[config.mk]
export PLATFORM = asap7
export DESIGN_NAME = fetch_unit_flat
export DESIGN_NICKNAME = d
export VERILOG_FILES = /design/src/rtl/fetch_unit_if.sv /design/src/rtl/fetch_unit.sv /design/src/flat_wrapper.sv
export SDC_FILE = /design/constraint.sdc
export NUM_CORES = 1
export LEC_CHECK = 0
export ABC_AREA = 0
export BUFFER_PORTS_ARGS = -buffer_cell BUFx2_ASAP7_75t_R
export CORE_MARGIN = 1.5
export CORE_UTILIZATION = 45
export CORNER = WC
export DETAILED_ROUTE_END_ITERATION = 7
export PLACE_DENSITY = 0.7
export SLEW_MARGIN = 20
export SYNTH_ARGS = -nofsm -noshare
export SYNTH_HDL_FRONTEND = slang
export SYNTH_SLANG_ARGS = --single-unit
[constraint.sdc]
# times in ps, capacitances in fF
create_clock -name clk -period 430 [get_ports clk]
set_clock_uncertainty 10 [all_clocks]
set_input_delay 86 -clock clk [delete_from_list [all_inputs] [get_ports clk]]
set_output_delay 86 -clock clk [all_outputs]
set_load 2 [all_outputs]
[src/rtl/fetch_unit_if.sv]
// Fetch-stage bundle: instruction-memory request/response, branch redirect
// and the held-instruction handshake toward decode.
interface fetch_unit_if;
    logic        br_taken;
    logic [31:0] br_target;
    logic        imem_req;
    logic [31:0] imem_addr;
    logic        imem_gnt;
    logic        imem_rvalid;
    logic [31:0] imem_rdata;
    logic        if_valid;
    logic [31:0] if_pc;
    logic [31:0] if_instr;
    logic        if_ready;

    modport master (
        input  br_taken, br_target, imem_gnt, imem_rvalid, imem_rdata, if_ready,
        output imem_req, imem_addr, if_valid, if_pc, if_instr
    );

    modport slave (
        output br_taken, br_target, imem_gnt, imem_rvalid, imem_rdata, if_ready,
        input  imem_req, imem_addr, if_valid, if_pc, if_instr
    );
endinterface

[src/rtl/fetch_unit.sv]
// Instruction fetch: owns the PC, keeps one memory request outstanding, holds
// the returned instruction until decode takes it, and kills wrong-path fetches.
module fetch_unit #(
    parameter logic [31:0] RESET_PC  = 32'h0000_0000,
    parameter logic [31:0] NOP_INSTR = 32'h0000_0013
) (
    input  logic         clk,
    input  logic         rst_n,
    fetch_unit_if.master bus
);

    typedef enum logic [1:0] {
        IDLE  = 2'd0,
        FETCH = 2'd1,
        WAIT  = 2'd2,
        HOLD  = 2'd3
    } state_t;

    state_t      state_r, state_nxt_s;
    logic [31:0] pc_r, pc_seq_s, pc_nxt_s;
    logic [31:0] req_pc_r, req_pc_nxt_s;
    logic [31:0] if_pc_r, if_pc_nxt_s;
    logic [31:0] if_instr_r, if_instr_nxt_s;
    logic        kill_r, kill_nxt_s;
    logic        if_valid_r, if_valid_nxt_s;
    logic        imem_req_r;

    function automatic logic [31:0] word_align(input logic [31:0] addr);
        return {addr[31:2], 2'b00};
    endfunction

    // Next-state, PC and holding-register update logic.
    always_comb begin
        state_nxt_s    = state_r;
        pc_seq_s       = pc_r;
        req_pc_nxt_s   = req_pc_r;
        kill_nxt_s     = kill_r;
        if_valid_nxt_s = if_valid_r;
        if_pc_nxt_s    = if_pc_r;
        if_instr_nxt_s = if_instr_r;
        case (state_r)
            IDLE: begin
                state_nxt_s = FETCH;
            end
            FETCH: begin
                if (bus.imem_gnt) begin
                    req_pc_nxt_s = pc_r;
                    pc_seq_s     = pc_r + 32'd4;
                    // A redirect coinciding with the grant makes this request wrong-path.
                    kill_nxt_s   = bus.br_taken;
                    state_nxt_s  = WAIT;
                end else begin
                    state_nxt_s = FETCH;
                end
            end
            WAIT: begin
                if (bus.imem_rvalid) begin
                    kill_nxt_s = 1'b0;
                    if (kill_r || bus.br_taken) begin
                        state_nxt_s = FETCH;
                    end else begin
                        if_valid_nxt_s = 1'b1;
                        if_pc_nxt_s    = req_pc_r;
                        if_instr_nxt_s = bus.imem_rdata;
                        state_nxt_s    = HOLD;
                    end
                end else if (bus.br_taken) begin
                    kill_nxt_s = 1'b1;
                end else begin
                    kill_nxt_s = kill_r;
                end
            end
            HOLD: begin
                if (bus.br_taken || bus.if_ready) begin
                    if_valid_nxt_s = 1'b0;
                    if_instr_nxt_s = NOP_INSTR;
                    state_nxt_s    = FETCH;
                end else begin
                    state_nxt_s = HOLD;
                end
            end
            default: begin
                state_nxt_s = IDLE;
            end
        endcase
        pc_nxt_s = bus.br_taken ? word_align(bus.br_target) : pc_seq_s;
    end

    // State and output registers; the request is registered so br_taken never reaches imem_* combinationally.
    always_ff @(posedge clk or negedge rst_n) begin
        if (!rst_n) begin
            state_r    <= IDLE;
            pc_r       <= RESET_PC;
            req_pc_r   <= 32'h0000_0000;
            kill_r     <= 1'b0;
            if_valid_r <= 1'b0;
            if_pc_r    <= 32'h0000_0000;
            if_instr_r <= NOP_INSTR;
            imem_req_r <= 1'b0;
        end else begin
            state_r    <= state_nxt_s;
            pc_r       <= pc_nxt_s;
            req_pc_r   <= req_pc_nxt_s;
            kill_r     <= kill_nxt_s;
            if_valid_r <= if_valid_nxt_s;
            if_pc_r    <= if_pc_nxt_s;
            if_instr_r <= if_instr_nxt_s;
            imem_req_r <= (state_nxt_s == FETCH);
        end
    end

    assign bus.imem_req  = imem_req_r;
    assign bus.imem_addr = pc_r;
    assign bus.if_valid  = if_valid_r;
    assign bus.if_pc     = if_pc_r;
    assign bus.if_instr  = if_instr_r;

endmodule

[src/flat_wrapper.sv]
// flat-port wrapper written by rule: the top's interface ports become plain ports
module fetch_unit_flat 
#(
    parameter logic [31:0] RESET_PC  = 32'h0000_0000,
    parameter logic [31:0] NOP_INSTR = 32'h0000_0013
)
  (clk, rst_n, bus_br_taken, bus_br_target, bus_imem_gnt, bus_imem_rvalid, bus_imem_rdata, bus_if_ready, bus_imem_req, bus_imem_addr, bus_if_valid, bus_if_pc, bus_if_instr);
  fetch_unit_if bus_i ();
  input  logic clk;
  input  logic rst_n;
  input wire logic [$bits(bus_i.br_taken)-1:0] bus_br_taken;
  input wire logic [$bits(bus_i.br_target)-1:0] bus_br_target;
  input wire logic [$bits(bus_i.imem_gnt)-1:0] bus_imem_gnt;
  input wire logic [$bits(bus_i.imem_rvalid)-1:0] bus_imem_rvalid;
  input wire logic [$bits(bus_i.imem_rdata)-1:0] bus_imem_rdata;
  input wire logic [$bits(bus_i.if_ready)-1:0] bus_if_ready;
  output wire logic [$bits(bus_i.imem_req)-1:0] bus_imem_req;
  output wire logic [$bits(bus_i.imem_addr)-1:0] bus_imem_addr;
  output wire logic [$bits(bus_i.if_valid)-1:0] bus_if_valid;
  output wire logic [$bits(bus_i.if_pc)-1:0] bus_if_pc;
  output wire logic [$bits(bus_i.if_instr)-1:0] bus_if_instr;
  assign bus_i.br_taken = bus_br_taken;
  assign bus_i.br_target = bus_br_target;
  assign bus_i.imem_gnt = bus_imem_gnt;
  assign bus_i.imem_rvalid = bus_imem_rvalid;
  assign bus_i.imem_rdata = bus_imem_rdata;
  assign bus_i.if_ready = bus_if_ready;
  assign bus_imem_req = bus_i.imem_req;
  assign bus_imem_addr = bus_i.imem_addr;
  assign bus_if_valid = bus_i.if_valid;
  assign bus_if_pc = bus_i.if_pc;
  assign bus_if_instr = bus_i.if_instr;
  fetch_unit #(.RESET_PC(RESET_PC), .NOP_INSTR(NOP_INSTR)) u_core (.clk(clk), .rst_n(rst_n), .bus(bus_i));
endmodule
==> results of run 1 <==
registers in the layout, summed over array words and instances (netlist names):
register	flops
u_core.bus.if_instr	32
u_core.bus.if_pc	30
u_core.bus.imem_addr	30
u_core.req_pc_r	30
u_core.state_r	2
u_core.bus.if_valid	1
u_core.bus.imem_req	1
u_core.kill_r	1
kinds of logic after synthesis:
| logic type | Yosys count |
|---|---|
| buffers and inverters | 144 |
| AO/OA/AOI/OAI | 174 |
| other | 2 |
| flip-flops | 127 |
| XOR/XNOR | 10 |
| AND/OR/NAND/NOR | 155 |
final timing paths:
path                                                              to  slack [ps]  cells after the start
worst min register to register       u_core.bus.if_valid$_DFFE_PN0P_          74                      1
worst max-delay path            u_core.bus.imem_addr[29]$_DFFE_PN0P_         -41                      6
worst min-delay path             u_core.bus.imem_addr[9]$_DFFE_PN0P_           8                      3
max in group asynchronous         u_core.bus.if_instr[6]$_DFFE_PN0P_         244                      4
worst max register to register  u_core.bus.imem_addr[29]$_DFFE_PN0P_         -41                      6
min in group asynchronous       u_core.bus.imem_addr[26]$_DFFE_PN0P_          15                      3
power by group:
part           internal (mW)  total (mW)  leakage, nW  switching [mW]
Clock                  0.148       0.264         91.7           0.115
Sequential             0.414       0.481          300          0.0668
Combinational          0.255       0.488          915           0.232
Total                  0.817        1.23         1310           0.414
through the flow:
step | cells | total power, mW | setup WS, ps
6_report | 1144 | 1.233 | -41.05
5_1_grt | 1144 | 1.281 | -48.68
4_1_cts | 1128 | 1.233 | -35.96
3_5_place_dp | 1035 | 0.9591 | -33.47
3_3_place_gp | 1035 | 0.9537 | -31.04
2_1_floorplan | 741 | 0.8152 | -40.22
cell type report:
cell class                 instances  area share, %
timing repair buffer             309          19.57
tie                              131          4.561
tap                              104          2.414
clock inverter                    13         0.8589
inverter                         102          3.737
clock buffer                      19          2.902
multi-input combinational        339          27.63
sequential                       127          38.32
tightest hold or removal path, stage by stage:
cell and delay (ps):
BUFx2 23, BUFx2 26, AO21x1 28
routing by layer:
layer / up-vias / global-route usage (%) / part of all wire (%)
M5: 0 / 2.792 / 4.4
M3: 381 / 16.39 / 48
M7: - / 0 / 0
M4: 106 / 3.176 / 9.2
M6: 0 / 0 / 0
M1: 2692 / - / -
M2: 3808 / 19.80 / 38
cell usage in the layout (no fill, tap or decap), types with 2 or more instances in the layout:
master | Yosys | final
INVx2 | 1 | 8
OA211x2 | 5 | 5
OR2x2 | 5 | 5
AOI211x1 | 2 | 2
OAI21x1 | 39 | 39
INVx3 | 0 | 7
TIEHIx1 | 1 | 127
OA21x2 | 95 | 95
AND3x1 | 10 | 10
BUFx10 | 0 | 17
INVx5 | 0 | 2
XNOR2x2 | 8 | 8
INVx4 | 0 | 7
BUFx5 | 0 | 4
TIELOx1 | 1 | 4
BUFx2 | 38 | 255
OR3x1 | 20 | 20
AO22x1 | 3 | 3
AOI221x1 | 2 | 2
INVx1 | 101 | 91
BUFx3 | 1 | 31
NAND2x1 | 65 | 64
OR5x1 | 5 | 5
AO21x1 | 23 | 23
BUFx6f | 3 | 19
DFFASRHQNx1 | 127 | 127
AND2x2 | 16 | 16
XNOR2x1 | 2 | 2
OR4x2 | 2 | 4
OR4x1 | 25 | 23
NOR2x1 | 5 | 4
AO21x2 | 2 | 2
timing repair:
action	in CTS	in global routing
setup endpoints to repair	29	39
hold buffers	54	10
resized for setup	20	34
endpoints found under the hold margin	93	10
pin swaps	15	12
setup buffers	7	7
==> out/qor.csv, run 1 <==
metric,value,unit
CTS tree,done,
minimum hold slack,8.303,ps
aggregate global routing overflow,0,
Total Wirelength,2077,um
Worst Tran Pin Value,156.3,ps
sequential cell area,48.14,um^2
startpoint kind of the worst setup timing path,flop,
Post-synth top flop,DFFASRHQNx1,
total via count after detailed routing,6987,
first-pass iteration count of the detailed router,3,
vias per std cell,6.108,
DRC Markers,0,
headroom to the max-slew limit,51.15,%
count of synthesis-stage warnings from yosys,1,
cell type with the highest aggregate area in the netlist,DFFASRHQNx1,
number of top-level pins,168,
family with the most delay on the worst path,simple AND/OR/NAND/NOR gates,
length of routed M3 wiring,997,um
final total negative setup slack,-412.7,ps
FILL cells,1088,
Compound-Gate Fraction of Synth Area,20.64,%
sequential fraction of the synthesis area,53.16,%
die footprint,295.4,um^2
via count of the first global-routing pass,6436,
area share of the largest cell type after synthesis,53.16,%
xor and xnor fraction of the mapped netlist area,1.803,%
routed wire length per instance,1.816,um
overall global routing resource usage,8.561,%
max incr delay on CP,100,ps
clock-pin transition on the worst setup and hold timing paths,23,ps
static leakage power,1307,nW
Peak Freq,2123,MHz
total number of placement rows,52,
result of the run,finished with violations,
synth unique cells,32,
Final Critical Period,471.1,ps
number of sinks handled by clock tree synthesis,127,
"area fraction in and, or, nand and nor cells after synthesis",15.73,%
height of the die,17.19,um
total area of multi-input combinational cells,34.72,um^2
Arrival @ worst endpoint,550,ps
count of buffers from port buffering,161,
violated checks,setup timing,
max-cap viol count,0,
final RePlAce weighted congestion,0.5406,
antenna-violating nets left,0,
# nets final,1097,
endpoint required time on the critical path,509,ps
"critical path fanouts, max",5,
maximum number of buffers from clock root to sink,2,
initial core utilization,45.60,%
type of the worst setup path,reg -> reg,
power density over cell area,9815,mW/mm^2
post-synthesis async set-or-reset flop share,100.0,%
DRC marker count from the first detailed-route iteration,128,
summed instance area of the synthesized netlist,90.57,um^2
share of the clock period used by the worst path,109.5,%
peak ir drop on the vdd network,0.003237,V
cells taking the most area after synthesis,"DFFASRHQNx1 (53%), OA21x2 (11%), NAND2x1 (6.3%), OAI21x1 (5.0%), INVx1 (4.9%)",
Worst Path Buf+Inv,1,
cell at the slowest stage of the critical path,DFFASRHQNx1,
worst min-delay path class,in -> reg,
Post-Syn Instances,612,
area of placed instances,114.0,um^2
setup repair after global routing missed its margin,true,
critical path launch point,u_core.bus.imem_addr[12]$_DFFE_PN0P_,
M2 wire length,795,um
maximum number of pins on one net before global-route repair,44,
most frequent cells after synthesis,"DFFASRHQNx1 (127), INVx1 (101), OA21x2 (95)",
type of destination of the critical path,flop,
post-route setup slack,-41.05,ps
clock latency at the later pin of the worst-skew pair,122,ps
final core utilization,63.24,%
"Slew Viols, Final",0,
critical register-to-register path startpoint,u_core.bus.imem_addr[12]$_DFFE_PN0P_,
clock buffer count from CTS,17,
half-perimeter wire length after detailed placement,1558,um
final design instance area without fill,125.6,um^2
list of cells traversed by the critical path,BUFx3 -> OR5x1 -> OR4x2 -> OR4x1 -> NAND2x1 -> AO22x2,
first-pass GRT wire length,3292,um
largest family of logic cells by synthesized area,compound AO/OA/AOI/OAI gates,
Core Box Area,198.6,um^2
area growth from synthesis to layout,38.70,%
Diodes inserted,0,
Post-Synthesis Mean Instance Area,0.1480,um^2
chip width,17.19,um
maximum level of the CTS H-tree,4,
share of layout cells above drive strength 1,47.31,%
"arithmetic-cell share of the synthesized area counting full adders, half adders and majority gates",0,%
hold wc startpoint,bus_br_target[9],
cell with the most instances after synthesis,DFFASRHQNx1,
flip-flop and latch count after synthesis,127,
amount of wire on M4 after detailed routing,192,um
number of setup violations in the final report,17,
Fin. Hold Viols,0,
clk root buf,BUFx4,
(Power assumes the default switching activity.)
==> inputs of run 2 (changes only) <==
--- a/config.mk
+++ b/config.mk
@@ -7,11 +7,12 @@
 export LEC_CHECK = 0
 export ABC_AREA = 0
 export BUFFER_PORTS_ARGS = -buffer_cell BUFx2_ASAP7_75t_R
+export CAP_MARGIN = 20
 export CORE_MARGIN = 1.5
-export CORE_UTILIZATION = 45
+export CORE_UTILIZATION = 50
 export CORNER = WC
 export DETAILED_ROUTE_END_ITERATION = 7
-export PLACE_DENSITY = 0.7
+export PLACE_DENSITY = 0.77
 export SLEW_MARGIN = 20
 export SYNTH_ARGS = -nofsm -noshare
 export SYNTH_HDL_FRONTEND = slang
==> out/qor.csv, run 2 (same netlist as run 1, synthesis figures left out) <==
metric,value,unit,change
DRC Markers,0,,unchanged
routed wire length per instance,1.844,um,+1.6%
total number of placement rows,49,,-5.8%
Core Box Area,177.9,um^2,-10%
final RePlAce weighted congestion,0.5600,,+3.6%
max-cap viol count,0,,unchanged
"non-filler cells, final",1123,,-1.8%
Fin. Hold Viols,0,,unchanged
count of buffers from port buffering,161,,unchanged
clock-pin transition on the worst setup and hold timing paths,21,ps,-2 ps
DRC marker count from the first detailed-route iteration,134,,+4.7%
cells on worst reg2reg path,6,,unchanged
initial core utilization,50.91,%,+5.3 points
chip width,16.46,um,-4.2%
"critical path fanouts, max",5,,unchanged
final design instance area without fill,124.0,um^2,-1.3%
number of sinks handled by clock tree synthesis,127,,unchanged
die footprint,270.9,um^2,-8.3%
highest-count cells in the layout ignoring fill and taps,"BUFx2 (249), DFFASRHQNx1 (127), TIEHIx1 (127)",,
type of the worst setup path,reg -> reg,,
static leakage power,1269,nW,-2.9%
violated checks,setup timing,,
headroom to the max-slew limit,59.99,%,+8.8 points
aggregate global routing overflow,0,,unchanged
number of setup violations in the final report,17,,unchanged
pre-CTS setup slack,-29.39,ps,+4.080 ps
peak ir drop on the vdd network,0.003635,V,+12%
final total negative setup slack,-300.2,ps,+112.5 ps
via count of the first global-routing pass,6594,,+2.5%
CTS tree,done,,
worst min-delay path class,in -> reg,,
overall global routing resource usage,9.381,%,+0.82 points
Arrival @ worst endpoint,546,ps,-4 ps
share of the clock period used by the worst path,108.5,%,-1.0 points
"Slew Viols, Final",0,,unchanged
area of placed instances,112.7,um^2,-1.2%
Diodes inserted,0,,unchanged
endpoint required time on the critical path,509,ps,about the same
antenna-violating nets left,0,,unchanged
power density over cell area,10040,mW/mm^2,+2.3%
clock buffer count from CTS,17,,unchanged
number of top-level pins,168,,unchanged
area growth from synthesis to layout,36.91,%,
first-pass GRT wire length,3252,um,-1.2%
post-route setup slack,-36.65,ps,+4.403 ps
Final Critical Period,466.7,ps,-4.403 ps
maximum level of the CTS H-tree,4,,unchanged
clock latency at the later pin of the worst-skew pair,123,ps,about the same
Peak Freq,2143,MHz,+0.94%
vias per std cell,6.228,,+2.0%
Total Wirelength,2071,um,-0.29%
R2R Setup Slk,-37,ps,+4 ps
clk root buf,BUFx4,,
first-pass iteration count of the detailed router,3,,unchanged
height of the die,16.46,um,-4.2%
# nets final,1082,,-1.4%
result of the run,finished with violations,,
maximum number of pins on one net before global-route repair,43,,-2.3%
critical path launch point,u_core.bus.imem_addr[11]$_DFFE_PN0P_,,
total via count after detailed routing,6994,,+0.10%
type of destination of the critical path,flop,,
Worst Tran Pin Value,128.0,ps,-28.30 ps
total placed cells including tap cells,1019,,-1.5%
maximum number of buffers from clock root to sink,2,,unchanged
share of layout cells above drive strength 1,46.34,%,-0.97 points
half-perimeter wire length after detailed placement,1525,um,-2.1%
critical register-to-register path startpoint,u_core.bus.imem_addr[11]$_DFFE_PN0P_,,
"commonest non-fill, non-tap cell in the layout",BUFx2,,
number of flip-flops under the largest register name,32,,unchanged
setup repair after global routing missed its margin,true,,
Worst R2R End,u_core.bus.imem_addr[29]$_DFFE_PN0P_,,
startpoint kind of the worst setup timing path,flop,,
termination of the worst setup path,u_core.bus.imem_addr[29]$_DFFE_PN0P_,,
==> run 2: cell count changes in the layout (fill, tap and decap cells not counted), moves of 2 or more <==
cell,before,now
BUFx2,255,249
BUFx3,31,38
BUFx5,4,2
BUFx6f,19,11
BUFx8,0,3
INVx3,7,4
INVx4,7,0
==> run 2: report_power, final <==
group          switching (mW)  total (mW)  internal [mW]
logic                   0.232       0.484          0.251
registers              0.0667       0.482          0.414
clock network           0.102       0.279          0.176
total                   0.401        1.24          0.842
==> run 2: repair_timing <==
item / CTS / global route
hold buffers: 53 / 5
hold endpoints to repair: 90 / 5
pin swaps: 23 / 14
resized for setup: 29 / 22
setup buffers: 9 / 6
setup endpoints to repair: 30 / 79
==> run 2: worst min-delay path by stage <==
stage | startpoint | end | slack, ps | depth (start not counted)
after CTS | bus_br_target[16] | u_core.bus.imem_addr[16]$_DFFE_PN0P_ | 1 | 2
final | bus_br_target[7] | u_core.bus.imem_addr[7]$_DFFE_PN0P_ | 7 | 3
after floorplan | rst_n | u_core.bus.if_instr[0]$_DFFE_PN1P_ | 33 | 0
after global routing | bus_br_target[7] | u_core.bus.imem_addr[7]$_DFFE_PN0P_ | 0.02 | 3
after global placement | u_core.bus.if_valid$_DFFE_PN0P_ | u_core.bus.if_valid$_DFFE_PN0P_ | 73 | 1
after detailed placement | u_core.bus.if_valid$_DFFE_PN0P_ | u_core.bus.if_valid$_DFFE_PN0P_ | 74 | 1
==> run 2: cell type report <==
| cell class | instances | area (um^2) |
|---|---|---|
| Fill cell | 979 | 53.89 |
| Clock buffer | 29 | 4.811 |
| Clock inverter | 3 | 0.2479 |
| Multi-Input combinational cell | 339 | 34.64 |
| Sequential cell | 127 | 48.14 |
| Tie cell | 131 | 5.730 |
| Tap cell | 98 | 2.858 |
| Timing Repair Buffer | 294 | 22.92 |
| Inverter | 102 | 4.651 |
==> run 2: per-stage QoR <==
stage / hold WS, ps / total power, mW / utilization, %
after floorplan: 33.16 / 0.8152 / -
after global placement: 73.45 / 0.9494 / 63.35
after detailed placement: 74.19 / 0.9551 / 63.35
after CTS: 1.487 / 1.245 / 69.04
after global routing: 0.02455 / 1.290 / 69.71
final: 6.742 / 1.244 / 69.71
==> run 2: worst max-delay path, stage by stage, from the launching register on <==
cell         delay, ps
DFFASRHQNx1         99
BUFx3               41
OR5x1               66
OR4x1               87
OR4x1               73
NAND2x1             24
AO22x2              32
==> run 2: layer usage <==
metal / wire length [um] / track usage (%) / up-vias
M7: 0 / 0 / -
M6: 0 / 0 / 0
M5: 98 / 3.109 / 0
M4: 232 / 3.106 / 102
M3: 1003 / 18.75 / 482
M2: 737 / 21.09 / 3751
M1: - / - / 2659
==> inputs of run 3 (changes only) <==
--- a/config.mk
+++ b/config.mk
@@ -5,14 +5,14 @@
 export SDC_FILE = /design/constraint.sdc
 export NUM_CORES = 1
 export LEC_CHECK = 0
-export ABC_AREA = 0
+export ABC_AREA = 1
 export BUFFER_PORTS_ARGS = -buffer_cell BUFx2_ASAP7_75t_R
 export CAP_MARGIN = 20
 export CORE_MARGIN = 1.5
 export CORE_UTILIZATION = 50
 export CORNER = WC
 export DETAILED_ROUTE_END_ITERATION = 7
-export PLACE_DENSITY = 0.77
+export PLACE_DENSITY = 0.76
 export SLEW_MARGIN = 20
 export SYNTH_ARGS = -nofsm -noshare
 export SYNTH_HDL_FRONTEND = slang
==> out/qor.csv, run 3 <==
metric,value,unit,change
result of the run,completed,,
number of sinks handled by clock tree synthesis,127,,unchanged
cell with the most instances after synthesis,DFFASRHQNx1,,
peak ir drop on the vdd network,0.003535,V,-2.8%
clock buffer count from CTS,17,,unchanged
sequential fraction of the synthesis area,50.56,%,-2.6 points
Diodes inserted,0,,unchanged
most frequent cells after synthesis,"DFFASRHQNx1 (127), INVx1 (115), NOR2x1 (90)",,
first-pass GRT wire length,3158,um,-2.9%
number of flip-flops under the largest register name,32,,unchanged
flip-flop and latch count after synthesis,127,,unchanged
synth unique cells,28,,-13%
DRC Markers,0,,unchanged
DRC marker count from the first detailed-route iteration,92,,-31%
chip width,16.80,um,+2.1%
setup repair after global routing missed its margin,false,,
routed wire length per instance,1.822,um,-1.2%
maximum level of the CTS H-tree,4,,unchanged
cell type with the highest aggregate area in the netlist,DFFASRHQNx1,,
Total Wirelength,2042,um,-1.4%
initial core utilization,51.22,%,+0.31 points
overall global routing resource usage,8.712,%,-0.67 points
clk root buf,BUFx4,,
combinational group share of total power,38.0,%,-0.9 points
P_int,0.7501,mW,-11%
Worst Tran Pin Value,187.0,ps,+59.01 ps
count of synthesis-stage warnings from yosys,1,,unchanged
hold wc startpoint,bus_br_target[21],,
CTS tree,done,,
length of routed M3 wiring,975,um,-2.8%
Core Box Area,185.9,um^2,+4.5%
R2R Setup Slk,21,ps,+58 ps
number of setup violations in the final report,0,,-17
startpoint kind of the worst setup timing path,flop,,
post-synthesis async set-or-reset flop share,100.0,%,unchanged
worst min-delay path class,in -> reg,,
Clock Power Share,24.7,%,+2.3 points
Peak Freq,2405,MHz,+12%
total number of placement rows,50,,+2.0%
antenna-violating nets left,0,,unchanged
endpoint required time on the critical path,334,ps,-175 ps
final RePlAce weighted congestion,0.5494,,-1.9%
hold path depth,4,,+1
switching part of the total power,34.46,%,+2.2 points
area growth from synthesis to layout,29.61,%,
"critical path fanouts, max",3,,-2
height of the die,16.80,um,+2.1%
count of buffers from port buffering,161,,unchanged
clock-pin transition on the worst setup and hold timing paths,21,ps,about the same
Arrival @ worst endpoint,320,ps,-226 ps
critical register-to-register path startpoint,u_core.bus.imem_addr[2]$_DFFE_PN0P_,,
half-perimeter wire length after detailed placement,1557,um,+2.1%
static leakage power,1210,nW,-4.7%
type of destination of the critical path,output port,,
share of the clock period used by the worst path,96.70,%,-12 points
Final Critical Period,415.8,ps,-50.84 ps
die footprint,282.2,um^2,+4.2%
summed instance area of the synthesized netlist,95.22,um^2,+5.1%
total area of multi-input combinational cells,38.86,um^2,+12%
Fin. Hold Viols,0,,unchanged
Net Switching,0.3951,mW,-1.5%
uppermost signal routing layer after detailed routing,M5,,
maximum number of pins on one net before global-route repair,57,,+33%
total chip power,1.146,mW,-7.9%
Post-synth top flop,DFFASRHQNx1,,
FILL cells,1006,,+2.8%
power density over cell area,9288,mW/mm^2,-7.4%
M2 wire length,794,um,+7.7%
# nets final,1081,,-0.092%
maximum number of buffers from clock root to sink,2,,unchanged
highest-count cells in the layout ignoring fill and taps,"BUFx2 (216), DFFASRHQNx1 (127), TIEHIx1 (127)",,
first-pass iteration count of the detailed router,4,,+1
share of layout cells above drive strength 1,35.06,%,-11 points
number of top-level pins,168,,unchanged
area share of the largest cell type after synthesis,50.56,%,-2.6 points
aggregate global routing overflow,0,,unchanged
"Slew Viols, Final",0,,unchanged
final total negative setup slack,0,ps,+300.2 ps
"commonest non-fill, non-tap cell in the layout",BUFx2,,
Post-Synthesis Mean Instance Area,0.1423,um^2,-3.8%
Worst R2R End,u_core.bus.imem_addr[17]$_DFFE_PN0P_,,
via count of the first global-routing pass,6118,,-7.2%
cells on worst reg2reg path,8,,+2
type of the worst setup path,reg -> out,,
destination of the worst hold path,u_core.bus.imem_addr[21]$_DFFE_PN0P_,,
Post-Syn Instances,669,,+9.3%
Flop pwr share,37.3,%,-1.4 points
headroom to the max-slew limit,41.55,%,-18 points
vias per std cell,6.045,,-2.9%
total via count after detailed routing,6777,,-3.1%
clock latency at the later pin of the worst-skew pair,122,ps,about the same
max-cap viol count,0,,unchanged
amount of wire on M4 after detailed routing,182,um,-22%
sequential cell area,48.14,um^2,unchanged
cells taking the most area after synthesis,"DFFASRHQNx1 (51%), NOR2x1 (8.3%), AO21x1 (7.2%), INVx1 (5.3%), NAND2x1 (5.1%)",,
## run 3: layout make-up
type	count	area share (%)
clock buffers	26	3.910
clock inverters	3	0.2008
inverters	118	4.406
multi-input cells	388	31.48
flip-flops and latches	127	39.01
well taps	100	2.363
tie cells	131	4.643
repair buffers	228	13.99
## run 3: stage by stage
stage               setup WS, ps  hold WS (ps)  instance area [um^2]  std cells  util (%)
CTS                       0.3052         2.058                 122.7       1112     65.98
detailed placement         26.78         76.84                 114.5       1043     61.60
global placement           29.74         76.17                 114.5       1043     61.60
global route               1.401        0.2065                 123.4       1121     66.39
floorplan                  34.30         33.16                 100.9        798         -
finish                     14.18         6.826                 123.4       1121     66.39
## run 3: worst max path at each step
| stage | from | end | slack, ps |
|---|---|---|---|
| floorplan | u_core.state_r[0]$_DFF_PN0_ | u_core.bus.imem_addr[10]$_DFFE_PN0P_ | 34 |
| global placement | u_core.bus.imem_addr[3]$_DFFE_PN0P_ | u_core.bus.imem_addr[17]$_DFFE_PN0P_ | 30 |
| detailed placement | u_core.state_r[0]$_DFF_PN0_ | u_core.bus.imem_req$_DFF_PN0_ | 27 |
| CTS | u_core.bus.imem_addr[19]$_DFFE_PN0P_ | bus_imem_addr[19] | 0.3 |
| global route | u_core.bus.imem_addr[20]$_DFFE_PN0P_ | bus_imem_addr[20] | 1 |
| finish | u_core.bus.imem_addr[3]$_DFFE_PN0P_ | bus_imem_addr[3] | 14 |
## run 3: power by group through the flow
stage	Clock [mW]	Combinational [mW]	Sequential, mW
floorplan	0	0.312	0.430
global placement	0	0.417	0.435
detailed placement	0	0.420	0.436
CTS	0.287	0.432	0.430
global route	0.296	0.460	0.433
finish	0.284	0.435	0.428
## run 3: logic make-up (layout without fill, tap and decap cells)
| kind of cell | Yosys count | in the layout | synth area share (%) |
|---|---|---|---|
| other | 2 | 131 | 0.09187 |
| and+or+nand+nor | 197 | 197 | 18.51 |
| AOI/OAI and AO/OA | 177 | 177 | 19.94 |
| xor gates and xnor gates | 14 | 14 | 2.358 |
| buffers and inverters | 152 | 375 | 8.544 |
| DFF | 127 | 127 | 50.56 |
## run 3: layer usage
layer  vias to the layer above  track usage [%]
M7                           -                0
M6                           0                0
M5                           0            3.020
M4                         102            2.437
M3                         387            16.78
M2                        3654            20.55
M1                        2634                -
## run 3: repair_timing
item,4_1_cts,5_1_grt
gates resized for setup,10,6
setup buffers,6,7
hold buffers,34,2
endpoints found under the hold margin,83,4
gates cloned,0,0
endpoints found under the setup margin,16,12
## run 3: worst max-delay path, stage by stage (launching register included)
cell and delay, ps:
DFFASRHQNx1 115, INVx1 41, BUFx2 42
